==> src/rtl/core_seq_pkg.sv <==
// Shared types and constants for the methane RV32I multicycle control sequencer.
package core_seq_pkg;

  localparam int unsigned XLEN    = 32;
  localparam int unsigned ERR_W   = 3;
  localparam int unsigned TIMER_W = 16;

  localparam logic [XLEN-1:0] RESET_PC_DEFAULT = 32'h0000_0000;

  localparam int unsigned ERR_ILLEGAL  = 0;
  localparam int unsigned ERR_MISALIGN = 1;
  localparam int unsigned ERR_TIMEOUT  = 2;

  typedef enum logic [2:0] {
    S_IDLE   = 3'd0,
    S_FETCH  = 3'd1,
    S_DECODE = 3'd2,
    S_EXEC   = 3'd3,
    S_MEM    = 3'd4,
    S_WB     = 3'd5,
    S_HALT   = 3'd6
  } seq_state_t;

  typedef enum logic [2:0] {
    CLS_ALU     = 3'd0,
    CLS_LOAD    = 3'd1,
    CLS_STORE   = 3'd2,
    CLS_BRANCH  = 3'd3,
    CLS_JAL     = 3'd4,
    CLS_JALR    = 3'd5,
    CLS_UPPER   = 3'd6,
    CLS_ILLEGAL = 3'd7
  } inst_cls_t;

  // Instruction redirects pc to its target instead of pc+4.
  function automatic logic uses_target(input inst_cls_t c, input logic taken);
    return (c == CLS_JAL) || (c == CLS_JALR) || ((c == CLS_BRANCH) && taken);
  endfunction

  function automatic logic writes_rd(input inst_cls_t c);
    return !((c == CLS_STORE) || (c == CLS_BRANCH));
  endfunction

endpackage

==> src/rtl/core_sequencer_if.sv <==
// Instruction- and data-memory request/ack handshake bundle for core_sequencer.
interface core_sequencer_if;
  import core_seq_pkg::*;

  logic            imem_req;
  logic [XLEN-1:0] imem_addr;
  logic            imem_ack;
  logic            dmem_req;
  logic            dmem_we;
  logic            dmem_ack;

  modport master (
    output imem_req, imem_addr, dmem_req, dmem_we,
    input  imem_ack, dmem_ack
  );

  modport slave (
    input  imem_req, imem_addr, dmem_req, dmem_we,
    output imem_ack, dmem_ack
  );
endinterface

==> src/rtl/seq_wait_timer.sv <==
// Consecutive-wait-cycle counter shared by the FETCH and MEM handshakes; limit 0 never expires.
module seq_wait_timer
  import core_seq_pkg::*;
(
  input  logic               clk,
  input  logic               rst,
  input  logic               clear,
  input  logic               en,
  input  logic [TIMER_W-1:0] limit,
  output logic               expire
);

  logic [TIMER_W-1:0] cnt;

  always_ff @(posedge clk) begin
    if (rst || clear) begin
      cnt <= '0;
    end else if (en) begin
      cnt <= cnt + TIMER_W'(1);
    end
  end

  // Fires on the limit-th consecutive un-acked cycle, so the requester drops out next cycle.
  assign expire = en && (limit != '0) && (cnt == (limit - TIMER_W'(1)));

endmodule

==> src/rtl/core_sequencer.sv <==
// Multicycle FETCH/DECODE/EXEC/MEM/WB sequencer owning the pc; sticky HALT on fault.
// Optional CORE_SEQ_PERF_EN adds cycle_cnt / instret_cnt performance counters.
module core_sequencer
  import core_seq_pkg::*;
#(
  parameter logic [XLEN-1:0] RESET_PC    = RESET_PC_DEFAULT,
  parameter int unsigned     MEM_TIMEOUT = 255
) (
  input  logic              clk,
  input  logic              rst,
  input  logic              start,
  input  logic              stop,
  core_sequencer_if.master  mem,
  output logic              ir_we,
  output logic              dec_en,
  input  logic [2:0]        cls,
  output logic              exec_en,
  input  logic              br_taken,
  input  logic [XLEN-1:0]   target,
  output logic              rd_we,
  output logic [XLEN-1:0]   pc,
  output logic              busy,
  output logic              halted,
  output logic [ERR_W-1:0]  err
`ifdef CORE_SEQ_PERF_EN
  ,
  output logic [63:0]       cycle_cnt,
  output logic [63:0]       instret_cnt
`endif
);

  seq_state_t      state;
  seq_state_t      state_nx;
  inst_cls_t       cls_in;
  inst_cls_t       cls_q;
  logic            taken_q;
  logic [XLEN-1:0] target_q;
  logic            stop_pend;
  logic            stop_req;
  logic            imem_req_c;
  logic            dmem_req_c;
  logic            dmem_we_c;
  logic            pc_ld;
  logic [ERR_W-1:0] err_set;
  logic            wait_en;
  logic            expire;

  assign cls_in   = inst_cls_t'(cls);
  assign stop_req = stop_pend || stop;
  assign busy     = (state != S_IDLE) && (state != S_HALT);
  assign halted   = (state == S_HALT);

  assign mem.imem_req  = imem_req_c;
  assign mem.imem_addr = pc;
  assign mem.dmem_req  = dmem_req_c;
  assign mem.dmem_we   = dmem_we_c;

  // Kept outside the FSM block so the timer's expire does not loop back through it.
  assign wait_en = ((state == S_FETCH) && !mem.imem_ack) ||
                   ((state == S_MEM)   && !mem.dmem_ack);

  seq_wait_timer u_wait_timer (
    .clk    (clk),
    .rst    (rst),
    .clear  (!wait_en),
    .en     (wait_en),
    .limit  (TIMER_W'(MEM_TIMEOUT)),
    .expire (expire)
  );

  always_ff @(posedge clk) begin
    if (rst) begin
      state <= S_IDLE;
    end else begin
      state <= state_nx;
    end
  end

  always_comb begin
    state_nx   = state;
    ir_we      = 1'b0;
    dec_en     = 1'b0;
    exec_en    = 1'b0;
    rd_we      = 1'b0;
    imem_req_c = 1'b0;
    dmem_req_c = 1'b0;
    dmem_we_c  = 1'b0;
    pc_ld      = 1'b0;
    err_set    = '0;

    case (state)
      S_IDLE: begin
        if (start) state_nx = S_FETCH;
      end
      S_FETCH: begin
        imem_req_c = 1'b1;
        if (mem.imem_ack) begin
          ir_we    = 1'b1;
          state_nx = S_DECODE;
        end else if (expire) begin
          err_set[ERR_TIMEOUT] = 1'b1;
          state_nx             = S_HALT;
        end
      end
      S_DECODE: begin
        dec_en   = 1'b1;
        state_nx = S_EXEC;
      end
      S_EXEC: begin
        exec_en = 1'b1;
        if (cls_in == CLS_ILLEGAL) begin
          err_set[ERR_ILLEGAL] = 1'b1;
          state_nx             = S_HALT;
        end else if (uses_target(cls_in, br_taken) && (target[1:0] != 2'b00)) begin
          err_set[ERR_MISALIGN] = 1'b1;
          state_nx              = S_HALT;
        end else if ((cls_in == CLS_LOAD) || (cls_in == CLS_STORE)) begin
          state_nx = S_MEM;
        end else begin
          state_nx = S_WB;
        end
      end
      S_MEM: begin
        dmem_req_c = 1'b1;
        dmem_we_c  = (cls_q == CLS_STORE);
        if (mem.dmem_ack) begin
          state_nx = S_WB;
        end else if (expire) begin
          err_set[ERR_TIMEOUT] = 1'b1;
          state_nx             = S_HALT;
        end
      end
      S_WB: begin
        rd_we    = writes_rd(cls_q);
        pc_ld    = 1'b1;
        state_nx = stop_req ? S_IDLE : S_FETCH;
      end
      S_HALT: begin
        state_nx = S_HALT;
      end
      default: begin
        state_nx = S_IDLE;
      end
    endcase

    // A reset cycle abandons the instruction: no strobe may escape alongside it.
    if (rst) begin
      ir_we      = 1'b0;
      dec_en     = 1'b0;
      exec_en    = 1'b0;
      rd_we      = 1'b0;
      imem_req_c = 1'b0;
      dmem_req_c = 1'b0;
      dmem_we_c  = 1'b0;
    end
  end

  always_ff @(posedge clk) begin
    if (rst) begin
      pc        <= RESET_PC;
      err       <= '0;
      cls_q     <= CLS_ALU;
      taken_q   <= 1'b0;
      target_q  <= '0;
      stop_pend <= 1'b0;
    end else begin
      err <= err | err_set;
      if (exec_en) begin
        cls_q    <= cls_in;
        taken_q  <= br_taken;
        target_q <= target;
      end
      if (pc_ld) begin
        pc <= uses_target(cls_q, taken_q) ? target_q : pc + XLEN'(4);
      end
      // A start+stop in IDLE still runs one instruction before stopping.
      if (state_nx == S_IDLE) begin
        stop_pend <= 1'b0;
      end else if (stop && (busy || ((state == S_IDLE) && start))) begin
        stop_pend <= 1'b1;
      end
    end
  end

`ifdef CORE_SEQ_PERF_EN
  always_ff @(posedge clk) begin
    if (rst) begin
      cycle_cnt   <= '0;
      instret_cnt <= '0;
    end else begin
      if (busy)          cycle_cnt   <= cycle_cnt + 64'd1;
      if (state == S_WB) instret_cnt <= instret_cnt + 64'd1;
    end
  end
`endif

endmodule

==> src/flat_wrapper.sv <==
// flat-port wrapper written by rule: the top's interface ports become plain ports
module core_sequencer_flat import core_seq_pkg::*;
#(
  parameter logic [XLEN-1:0] RESET_PC    = RESET_PC_DEFAULT,
  parameter int unsigned     MEM_TIMEOUT = 255
)
  (clk, rst, start, stop, ir_we, dec_en, cls, exec_en, br_taken, target, rd_we, pc, busy, halted, err, mem_imem_req, mem_imem_addr, mem_dmem_req, mem_dmem_we, mem_imem_ack, mem_dmem_ack);
  core_sequencer_if mem_i ();
  input  logic clk;
  input  logic rst;
  input  logic start;
  input  logic stop;
  output logic ir_we;
  output logic dec_en;
  input  logic [2:0] cls;
  output logic exec_en;
  input  logic br_taken;
  input  logic [XLEN-1:0] target;
  output logic rd_we;
  output logic [XLEN-1:0] pc;
  output logic busy;
  output logic halted;
  output logic [ERR_W-1:0] err;
  output wire logic [$bits(mem_i.imem_req)-1:0] mem_imem_req;
  output wire logic [$bits(mem_i.imem_addr)-1:0] mem_imem_addr;
  output wire logic [$bits(mem_i.dmem_req)-1:0] mem_dmem_req;
  output wire logic [$bits(mem_i.dmem_we)-1:0] mem_dmem_we;
  input wire logic [$bits(mem_i.imem_ack)-1:0] mem_imem_ack;
  input wire logic [$bits(mem_i.dmem_ack)-1:0] mem_dmem_ack;
  assign mem_imem_req = mem_i.imem_req;
  assign mem_imem_addr = mem_i.imem_addr;
  assign mem_dmem_req = mem_i.dmem_req;
  assign mem_dmem_we = mem_i.dmem_we;
  assign mem_i.imem_ack = mem_imem_ack;
  assign mem_i.dmem_ack = mem_dmem_ack;
  core_sequencer #(.RESET_PC(RESET_PC), .MEM_TIMEOUT(MEM_TIMEOUT)) u_core (.clk(clk), .rst(rst), .start(start), .stop(stop), .mem(mem_i), .ir_we(ir_we), .dec_en(dec_en), .cls(cls), .exec_en(exec_en), .br_taken(br_taken), .target(target), .rd_we(rd_we), .pc(pc), .busy(busy), .halted(halted), .err(err));
endmodule
==> config.mk <==
export PLATFORM = ihp-sg13g2
export DESIGN_NAME = core_sequencer_flat
export DESIGN_NICKNAME = d
export VERILOG_FILES = /design/src/rtl/core_seq_pkg.sv /design/src/rtl/core_sequencer_if.sv /design/src/rtl/seq_wait_timer.sv /design/src/rtl/core_sequencer.sv /design/src/flat_wrapper.sv
export SDC_FILE = /design/constraint.sdc
export NUM_CORES = 1
export LEC_CHECK = 0
export CAP_MARGIN = 10
export CELL_PAD_IN_SITES_DETAIL_PLACEMENT = 1
export CELL_PAD_IN_SITES_GLOBAL_PLACEMENT = 1
export CORE_UTILIZATION = 50
export CTS_BUF_LIST = sg13g2_buf_8
export DETAILED_ROUTE_END_ITERATION = 16
export DONT_BUFFER_PORTS = 1
export PLACE_DENSITY_LB_ADDON = 0.1
export SYNTH_ARGS = -nofsm -noshare
export SYNTH_HDL_FRONTEND = slang
export SYNTH_SLANG_ARGS = --single-unit
==> constraint.sdc <==
create_clock -name clk -period 1.7 [get_ports clk]
set_input_delay 0.425 -clock clk [delete_from_list [all_inputs] [get_ports clk]]
set_output_delay 0.425 -clock clk [all_outputs]
set_load 0.05 [all_outputs]
==> results of run 1 <==
state kept, by name (all words and copies together), names as in the netlist:
name / flops
u_core.mem.imem_addr: 32
u_core.target_q: 32
u_core.u_wait_timer.cnt: 16
u_core.cls_q: 3
u_core.err: 3
u_core.state: 3
u_core.stop_pend: 1
u_core.taken_q: 1
kinds of logic (layout without fill, tap and decap cells):
logic type / count (synthesis) / in the layout / synth area share [%]
other cells: 1 / 91 / 0.0754
buf+inv: 97 / 124 / 7.97
flops: 91 / 91 / 46.3
simple gates: 320 / 320 / 29.3
xor+xnor: 16 / 16 / 2.41
compound gates: 119 / 119 / 12.3
mux: 9 / 9 / 1.70
per-stage QoR:
step                      hold slack [ns]  std cells  area, um2  worst slack [ns]  utilization (%)
final                               0.253        770      10700             0.143             57.0
after global placement              0.280        748      10300             0.234             54.7
after floorplan                     0.273        743      10300            0.0201                -
after CTS                           0.256        770      10700            0.0752             56.9
after detailed placement            0.284        748      10300             0.200             54.7
after global routing                0.246        770      10700            0.0238             57.0
worst max-delay path, delay by kind of cell, from the launching register on:
family,cells,cell delay (ns)
flops,1,0.19
buf+inv,3,0.35
simple gates,3,0.35
power groups by stage:
stage / sequential, mW / combinational [mW] / clock [mW]
final: 3.01 / 0.305 / 1.30
after global routing: 3.01 / 0.334 / 1.42
after CTS: 3.01 / 0.301 / 1.33
after detailed placement: 3.04 / 0.301 / 0
after global placement: 3.03 / 0.294 / 0
after floorplan: 3.07 / 0.224 / 0
cell type report:
cell class | instances | area (um2)
Fill cell | 1352 | 8100
Sequential cell | 91 | 4460
Multi-Input combinational cell | 464 | 4400
Timing Repair Buffer | 87 | 682
Tie cell | 91 | 660
Clock buffer | 17 | 401
Inverter | 15 | 83.5
Clock inverter | 5 | 27.2
path summary, 6_finish.rpt:
kind                                  end  slack [ns]  cells past startpoint               startpoint
setup / recovery                    ir_we        0.14                      6          u_core.state[1]
hold / removal        u_core.target_q[31]        0.25                      1                      rst
setup reg to reg  u_core.mem.imem_addr[9]        0.16                      6  u_core.mem.imem_addr[5]
hold reg to reg       u_core.target_q[31]        0.29                      2      u_core.target_q[31]
per-layer routing:
metal	routed length, um	share of wire [%]
Metal2	11900	57
Metal3	8560	41
Metal4	546	2.6
Metal5	4	0.019
cell usage in the layout, fill, tap and decap left out, types with 2 or more instances in the layout:
| master | count |
|---|---|
| nor4_2 | 4 |
| and4_1 | 3 |
| o21ai_1 | 31 |
| nor3_1 | 14 |
| nor4_1 | 9 |
| or4_1 | 8 |
| mux2_1 | 9 |
| nand2b_1 | 11 |
| buf_8 | 19 |
| nand3_1 | 46 |
| a21oi_2 | 2 |
| nor3_2 | 2 |
| a21o_1 | 11 |
| nand4_1 | 25 |
| and3_1 | 2 |
| nor2_2 | 2 |
| nor2b_1 | 9 |
| nor2_1 | 53 |
| a221oi_1 | 6 |
| a21oi_1 | 59 |
| nand2_1 | 108 |
| xor2_1 | 8 |
| a22oi_1 | 10 |
| nand3b_1 | 3 |
| xnor2_1 | 8 |
| tiehi | 91 |
| buf_2 | 10 |
| dfrbpq_1 | 91 |
| and2_1 | 18 |
| inv_1 | 19 |
| buf_1 | 75 |
==> qor.csv, run 1 <==
metric,value,unit
synth warn,1,
WP data required,1.27,ns
Die Ht,174,um
DR pass1 iterations,4,
RSZ-0062 raised after global routing,false,
"Seq/Total Area, Yosys",46.3,%
Tmin final,1.56,ns
Pint,3.77,mW
Global Route Metal3 Usage,13.8,%
n_taps,0,
Mapped Area,9630,um2
sequential fraction of design power,65.2,%
Final Hold Viols,0,
CTS H-tree depth,4,
Max Clock Skew,0.00363,ns
Metal2 usage,25.9,%
"Clk Latency, worst-skew pair",0.23,ns
DRC errors left,0,
synthesized area per cell,14.7,um2
vias in the first global route,4873,
"area leader, netlist",dfrbpq_1,
synth cell count leaders,"nand2_1, dfrbpq_1, buf_1, a21oi_1, nor2_1",
max_cap viols,0,
CTS root buffer,buf_8,
worst hold path type,primary input to flop,
Worst path max stage delay,0.19,ns
number of library cell types mapped by synthesis,35,
via/cell ratio,6.04,
layout net count,809,
number of synthesized register bits,91,
vias,4649,
Synth Instances,653,
# hold bufs at CTS,0,
most common cell in the netlist,nand2_1,
final period utilization,91.6,%
Static Leakage,462,nW
first-pass GRT wire length,33.3,mm
CTS buffer count,17,
Die X,174,um
Crit Path Class,flop to output pin,
initial antenna violation count,0,
Sink Count,91,
VDD IR-drop max,11.5,mV
CP Data Arrival Time,1.13,ns
Synth top area share,46.3,%
# rows,36,
Sw Share,18.1,%
"Slew Viols, Final",0,
Synth area leaders,"dfrbpq_1, nand2_1, a21oi_1, buf_1, nand3_1",
gr busiest metal,Metal2,
I/O pin total,118,
global-route Metal4 utilization,0.239,%
core footprint,18800,um2
clock power share,28.2,%
antenna-violating nets left,0,
crit-path cells,"buf_1, inv_2, nand2_1, nor2_1, and2_1, buf_8",
Starting Density,51.2,%
Max Fclk,0.642,GHz
PD cells,430,nW/um2
P&R area growth vs syn,11.3,%
gr usage total,9.63,%
share of cells above drive strength 1,5.32,%
Buffers on Ports,0,
pin count of the biggest net entering global routing,76,
top fanout value on the critical path,8,
startpoint types,flop,
max-fanout violation count,1,
switching power total,0.836,mW
grt ovf,0,
violated checks,fanout limit,
crit end category,output pin,
die area,30200,um2
Max clock buf depth,2,
antenna cells,0,
Post-Route WL,21.0,mm
Post-CTS Resized,0,
CTS tree,built,
"Primary FF master, synth",dfrbpq_1,
Post-CTS Setup Repair Bufs,0,
Total Power,4.61,mW
gpl congestion,0.515,
"Reg clk slew, reported paths",0.03,ns
Worst Max-Slew Pin Slew,0.582,ns
slowest cell on the critical path,dfrbpq_1,
WL/cell,27.3,um
logic gate share of total power,6.6,%
final setup vio count,0,
DP HPWL,16.5,mm
Rel. slew slack,76.8,%
Sum Neg Setup Slack,0,ns
DRT iter0 DRCs,214,
status,finished with violations,
No activity file was read; power rests on OpenSTA's default activity.
==> run 2: changes to the inputs <==
Settings changed: RECOVER_POWER set to 25.
==> run 2 against run 1 <==
Clock power barely moved. Hold slack barely moved. Power barely moved. Highest routed layer is now Metal4. The run still ends with fanout limit unresolved.
==> qor.csv, run 2 (synthesized netlist as in run 1, its figures left out) <==
metric,value,unit
die area,30200,um2
WP buf/inv,3,
Crit Path Class,flop to output pin,
"Slew Viols, Final",0,
first-pass GRT wire length,33.3,mm
antenna-violating nets left,0,
pin count of the biggest net entering global routing,76,
vias in the first global route,4873,
core footprint,18800,um2
layout net count,809,
gpl congestion,0.515,
CTS root buffer,buf_8,
n_taps,0,
"worst slack, placed",0.200,ns
Die X,174,um
Tmin final,1.56,ns
crit end category,output pin,
DP HPWL,16.5,mm
Final Hold Viols,0,
Crit. Startpoint,u_core.state[1],
I/O pin total,118,
"Clk Latency, worst-skew pair",0.23,ns
status,finished with violations,
vias,4671,
DR pass1 iterations,4,
startpoint types,flop,
CTS buffer count,17,
CTS H-tree depth,4,
DRT iter0 DRCs,199,
initial antenna violation count,0,
"CP delay by family, top",buffers and inverters,
antenna cells,0,
VDD IR-drop max,11.6,mV
P&R area growth vs syn,11.1,%
final setup vio count,0,
Worst Max-Slew Pin Slew,0.582,ns
CP Data Arrival Time,1.13,ns
Total Power,4.61,mW
DRC errors left,0,
crit-path cells,"buf_1, inv_2, nand2_1, nor2_1, and2_1, buf_8",
Sink Count,91,
max_cap viols,0,
flop2flop setup slack,0.16,ns
Max Clock Skew,0.00363,ns
share of cells above drive strength 1,4.55,%
Worst path max stage delay,0.19,ns
Setup crit end,ir_we,
Buffers on Ports,0,
worst hold path type,primary input to flop,
Hold Crit Depth,1,
Max Fclk,0.643,GHz
Static Leakage,462,nW
final period utilization,91.5,%
Starting Density,51.2,%
PD cells,431,nW/um2
violated checks,fanout limit,
R2R depth,6,
Cells after DPL,748,
via/cell ratio,6.07,
Post-Route WL,21.1,mm
Max clock buf depth,2,
Die Ht,174,um
# rows,36,
Sum Neg Setup Slack,0,ns
Final Non-Filler Cells,770,
Post-CTS Setup Repair Bufs,0,
"Reg clk slew, reported paths",0.03,ns
worst setup margin,0.145,ns
WP data required,1.27,ns
"commonest non-fill, non-tap cell in the layout",nand2_1,
gr usage total,9.63,%
slowest cell on the critical path,dfrbpq_1,
RR Startpoint,u_core.mem.imem_addr[5],
RSZ-0062 raised after global routing,false,
grt ovf,0,
CTS tree,built,
WL/cell,27.4,um
top fanout value on the critical path,8,
end of the worst register-to-register path,u_core.mem.imem_addr[9],
total stage count of the critical path,6,
most frequent cells in the layout,"nand2_1, dfrbpq_1, tiehi",
max-fanout violation count,1,
Rel. slew slack,76.8,%
## run 2: cell types whose count changed in the layout (fill, tap and decap cells not counted)
cell | before | now
buf_1 | 75 | 79
buf_2 | 10 | 6
nor3_1 | 14 | 15
nor3_2 | 2 | 1
nor4_1 | 9 | 10
nor4_2 | 4 | 3
## run 2: where the power goes
group / total, mW / switching [mW] / internal (mW)
combinational: 0.303 / 0.233 / 0.0698
clock: 1.30 / 0.563 / 0.737
sequential: 3.01 / 0.0408 / 2.97
## run 2: worst min path at each step
stage,from,to
floorplan,u_core.target_q[17],u_core.mem.imem_addr[17]
global placement,u_core.target_q[0],u_core.mem.imem_addr[0]
detailed placement,u_core.target_q[0],u_core.mem.imem_addr[0]
CTS,rst,u_core.target_q[30]
global route,rst,u_core.target_q[30]
finish,rst,u_core.target_q[30]
## run 2: timing repair
item | in CTS | in global routing
hold buffers | 0 | 0
gates resized for setup | 0 | 2
hold endpoints to repair | 0 | 0
endpoints found under the setup margin | 0 | 2
## run 2: final cells by class
cell class                 count  area [um2]
tie                           91         660
clock buffer                  17         401
timing repair buffer          87         675
fill                        1356        8120
inverter                      15        83.5
multi-input combinational    464        4390
sequential                    91        4460
clock inverter                 5        27.2
## run 2: per-stage QoR
| step | instance area, um2 | hold WS (ns) | util (%) |
|---|---|---|---|
| after floorplan | 10300 | 0.273 | - |
| after global placement | 10300 | 0.280 | 54.7 |
| after detailed placement | 10300 | 0.284 | 54.7 |
| after CTS | 10700 | 0.256 | 56.9 |
| after global routing | 10700 | 0.246 | 56.8 |
| final | 10700 | 0.253 | 56.8 |
## run 2: per-layer routing
layer | wire [um] | track usage [%]
Metal4 | 627 | 0.239
Metal2 | 11900 | 25.9
Metal5 | 0 | 0
Metal3 | 8590 | 13.8
## run 2: worst register-to-register path, stage delays in order (launching register included)
cell and delay [ns]:
dfrbpq_1 0.21, buf_1 0.40, and4_1 0.28, nand3_1 0.17, o21ai_1 0.16, a21oi_1 0.09
nor3_1 0.10
==> run 3: changes to the inputs <==
Settings changed: ABC_AREA set to 1, CORE_UTILIZATION 50 to 49, SLEW_MARGIN set to 10.
==> run 3 against run 2 <==
The flow finishes with violations (fanout limit, setup timing). Final cell count fell by 2.1%. Fmax fell by 20%. Power fell by 2.9%. Final area fell by 4.7%. First-iteration DRC count fell by 12%. Sequential power fell by 1%. Worst setup slack got worse by 0.40 ns. Via count fell by 10%. Critical path type is now flop to flop. Die area fell by 7.9%. Area after synthesis fell by 12%. Critical endpoint is now u_core.mem.imem_addr[31]. Clock skew rose by 0.0019 ns.
==> qor.csv, run 3 <==
metric,value,unit
violated checks,"fanout limit, setup timing",
Rel. slew slack,78.2,%
antenna-violating nets left,0,
CP Data Arrival Time,2.05,ns
"Clk Latency, worst-skew pair",0.23,ns
most frequent CP cell,nor3_2,
"Seq/Total Area, Yosys",52.4,%
number of synthesized register bits,91,
first-pass GRT wire length,29.6,mm
R2R depth,15,
worst hold path type,primary input to flop,
# hold bufs at CTS,0,
Max Fclk,0.511,GHz
CTS H-tree depth,4,
"CP delay by family, top",simple AND/OR/NAND/NOR gates,
# rows,34,
layout net count,783,
CTS tree,built,
grt ovf,0,
share of cells above drive strength 1,9.42,%
Max Clock Skew,0.00551,ns
P&R area growth vs syn,19.9,%
slowest cell on the critical path,dfrbpq_2,
gpl congestion,0.518,
"Reg clk slew, reported paths",0.03,ns
"commonest non-fill, non-tap cell in the layout",inv_1,
total stage count of the critical path,15,
Final Non-Filler Cells,754,
Worst Max-Slew Pin Slew,0.547,ns
Starting Density,50.5,%
worst setup margin,-0.256,ns
most frequent cells in the layout,"inv_1, buf_1, tiehi",
top fanout value on the critical path,2,
vias in the first global route,4410,
Final Hold Viols,0,
antenna cells,0,
Mapped Area,8500,um2
final setup vio count,8,
crit end category,flop,
Die Ht,167,um
Synth Instances,582,
Tmin final,1.96,ns
vias,4200,
DRC errors left,0,
startpoint types,flop,
initial antenna violation count,0,
via/cell ratio,5.57,
PD cells,439,nW/um2
gr usage total,9.16,%
number of library cell types mapped by synthesis,30,
pin count of the biggest net entering global routing,40,
n_taps,0,
status,finished with violations,
max-fanout violation count,1,
max_cap viols,0,
CTS root buffer,buf_8,
DP HPWL,14.5,mm
Synth area leaders,"dfrbpq_1, a21oi_1, inv_1, o21ai_1, buf_1",
WP data required,1.79,ns
Worst path max stage delay,0.19,ns
Die X,167,um
WP buf/inv,1,
crit-path cells,"nand2_2, nor3_2, nand4_1, nor3_2, nand4_1, nor3_2, nand3_1, nor3_2, nand3_1, nor3_2, buf_1, nand2_2, nand2_2, nand3_1, a21oi_1",
I/O pin total,118,
"Primary FF master, synth",dfrbpq_1,
"area leader, netlist",dfrbpq_1,
CTS buffer count,17,
Hold Crit Depth,1,
Sink Count,91,
VDD IR-drop max,3.90,mV
Synth top area share,52.4,%
Total Power,4.48,mW
core footprint,16800,um2
Static Leakage,373,nW
DRT iter0 DRCs,176,
Max clock buf depth,2,
RSZ-0062 raised after global routing,true,
Buffers on Ports,0,
most common cell in the netlist,inv_1,
synthesized area per cell,14.6,um2
Post-Route WL,18.7,mm
Cells after DPL,708,
synth warn,1,
WL/cell,24.7,um
Crit Path Class,flop to flop,
synth cell count leaders,"inv_1, dfrbpq_1, a21oi_1, buf_1, o21ai_1",
die area,27800,um2
"Slew Viols, Final",0,
DR pass1 iterations,4,
final period utilization,115,%
## run 3: cell types whose count changed after synthesis, moves of 10 or more
cell     previous run  this run
buf_2              16         0
inv_1              15        95
a21o_1             11         1
a21oi_1            59        74
nand3_1            46        29
nand4_1            25         6
o21ai_1            31        48
a22oi_1            10        23
and2_1             18         3
nand2_1           108        40
## run 3: layout make-up
class | instances | area [um2]
clock buffer | 17 | 401
clock inverter | 15 | 81.6
fill | 1221 | 6650
inverter | 96 | 530
multi-input combinational | 335 | 3140
sequential | 91 | 4470
tie | 91 | 660
timing repair buffer | 109 | 904
## run 3: metrics by stage
stage	hold WS [ns]	area [um2]	setup TNS, ns	setup WS [ns]	utilization (%)
after floorplan	0.259	9160	-2.05	-0.365	-
after global placement	0.277	9460	-0.318	-0.0874	56.2
after detailed placement	0.282	9460	-0.812	-0.189	56.2
after CTS	0.262	10000	-0.968	-0.190	59.6
after global routing	0.254	10200	-3.31	-0.416	60.5
final	0.252	10200	-1.52	-0.256	60.5
## run 3: kinds of logic (layout without fill, tap and decap cells)
family	Yosys count	count (layout)	synth area share, %
DFF	91	91	52.4
and+or+nand+nor	180	180	18.3
buffers and inverters	155	237	11.5
xor gates and xnor gates	3	3	0.512
other	1	91	0.0854
AOI/OAI and AO/OA	152	152	17.1
## run 3: worst reg2reg max path, stage delays in order (launching register included)
cell and delay (ns):
dfrbpq_2 0.19, nand2_2 0.07, nor3_2 0.08, nand4_1 0.17, nor3_2 0.11, nand4_1 0.15, nor3_2 0.13, nand3_1 0.14
nor3_2 0.12, nand3_1 0.16, nor3_2 0.12, buf_1 0.11, nand2_2 0.07, nand2_2 0.04, nand3_1 0.08, a21oi_1 0.09
## run 3: final timing paths
check	from	slack, ns	endpoint
worst max-delay path	u_core.mem.imem_addr[3]	-0.26	u_core.mem.imem_addr[31]
worst min-delay path	rst	0.25	u_core.err[1]
worst max register to register	u_core.mem.imem_addr[3]	-0.26	u_core.mem.imem_addr[31]
worst min register to register	u_core.target_q[0]	0.29	u_core.mem.imem_addr[0]
## run 3: timing repair
action	4_1_cts	5_1_grt
endpoints found under the hold margin	0	0
gates resized for setup	7	29
setup buffers	10	10
pin swaps	3	8
setup endpoints to repair	7	19
## run 3: routing by layer
layer	global-route usage, %	wire length [um]
Metal5	0	57
Metal3	13.2	7400
Metal4	0.0489	268
Metal2	24.8	10900
## run 3: power breakdown
group	internal, mW	switching, mW
Sequential	2.95	0.0177
Clock	0.755	0.579
Combinational	0.0444	0.127
Total	3.75	0.723
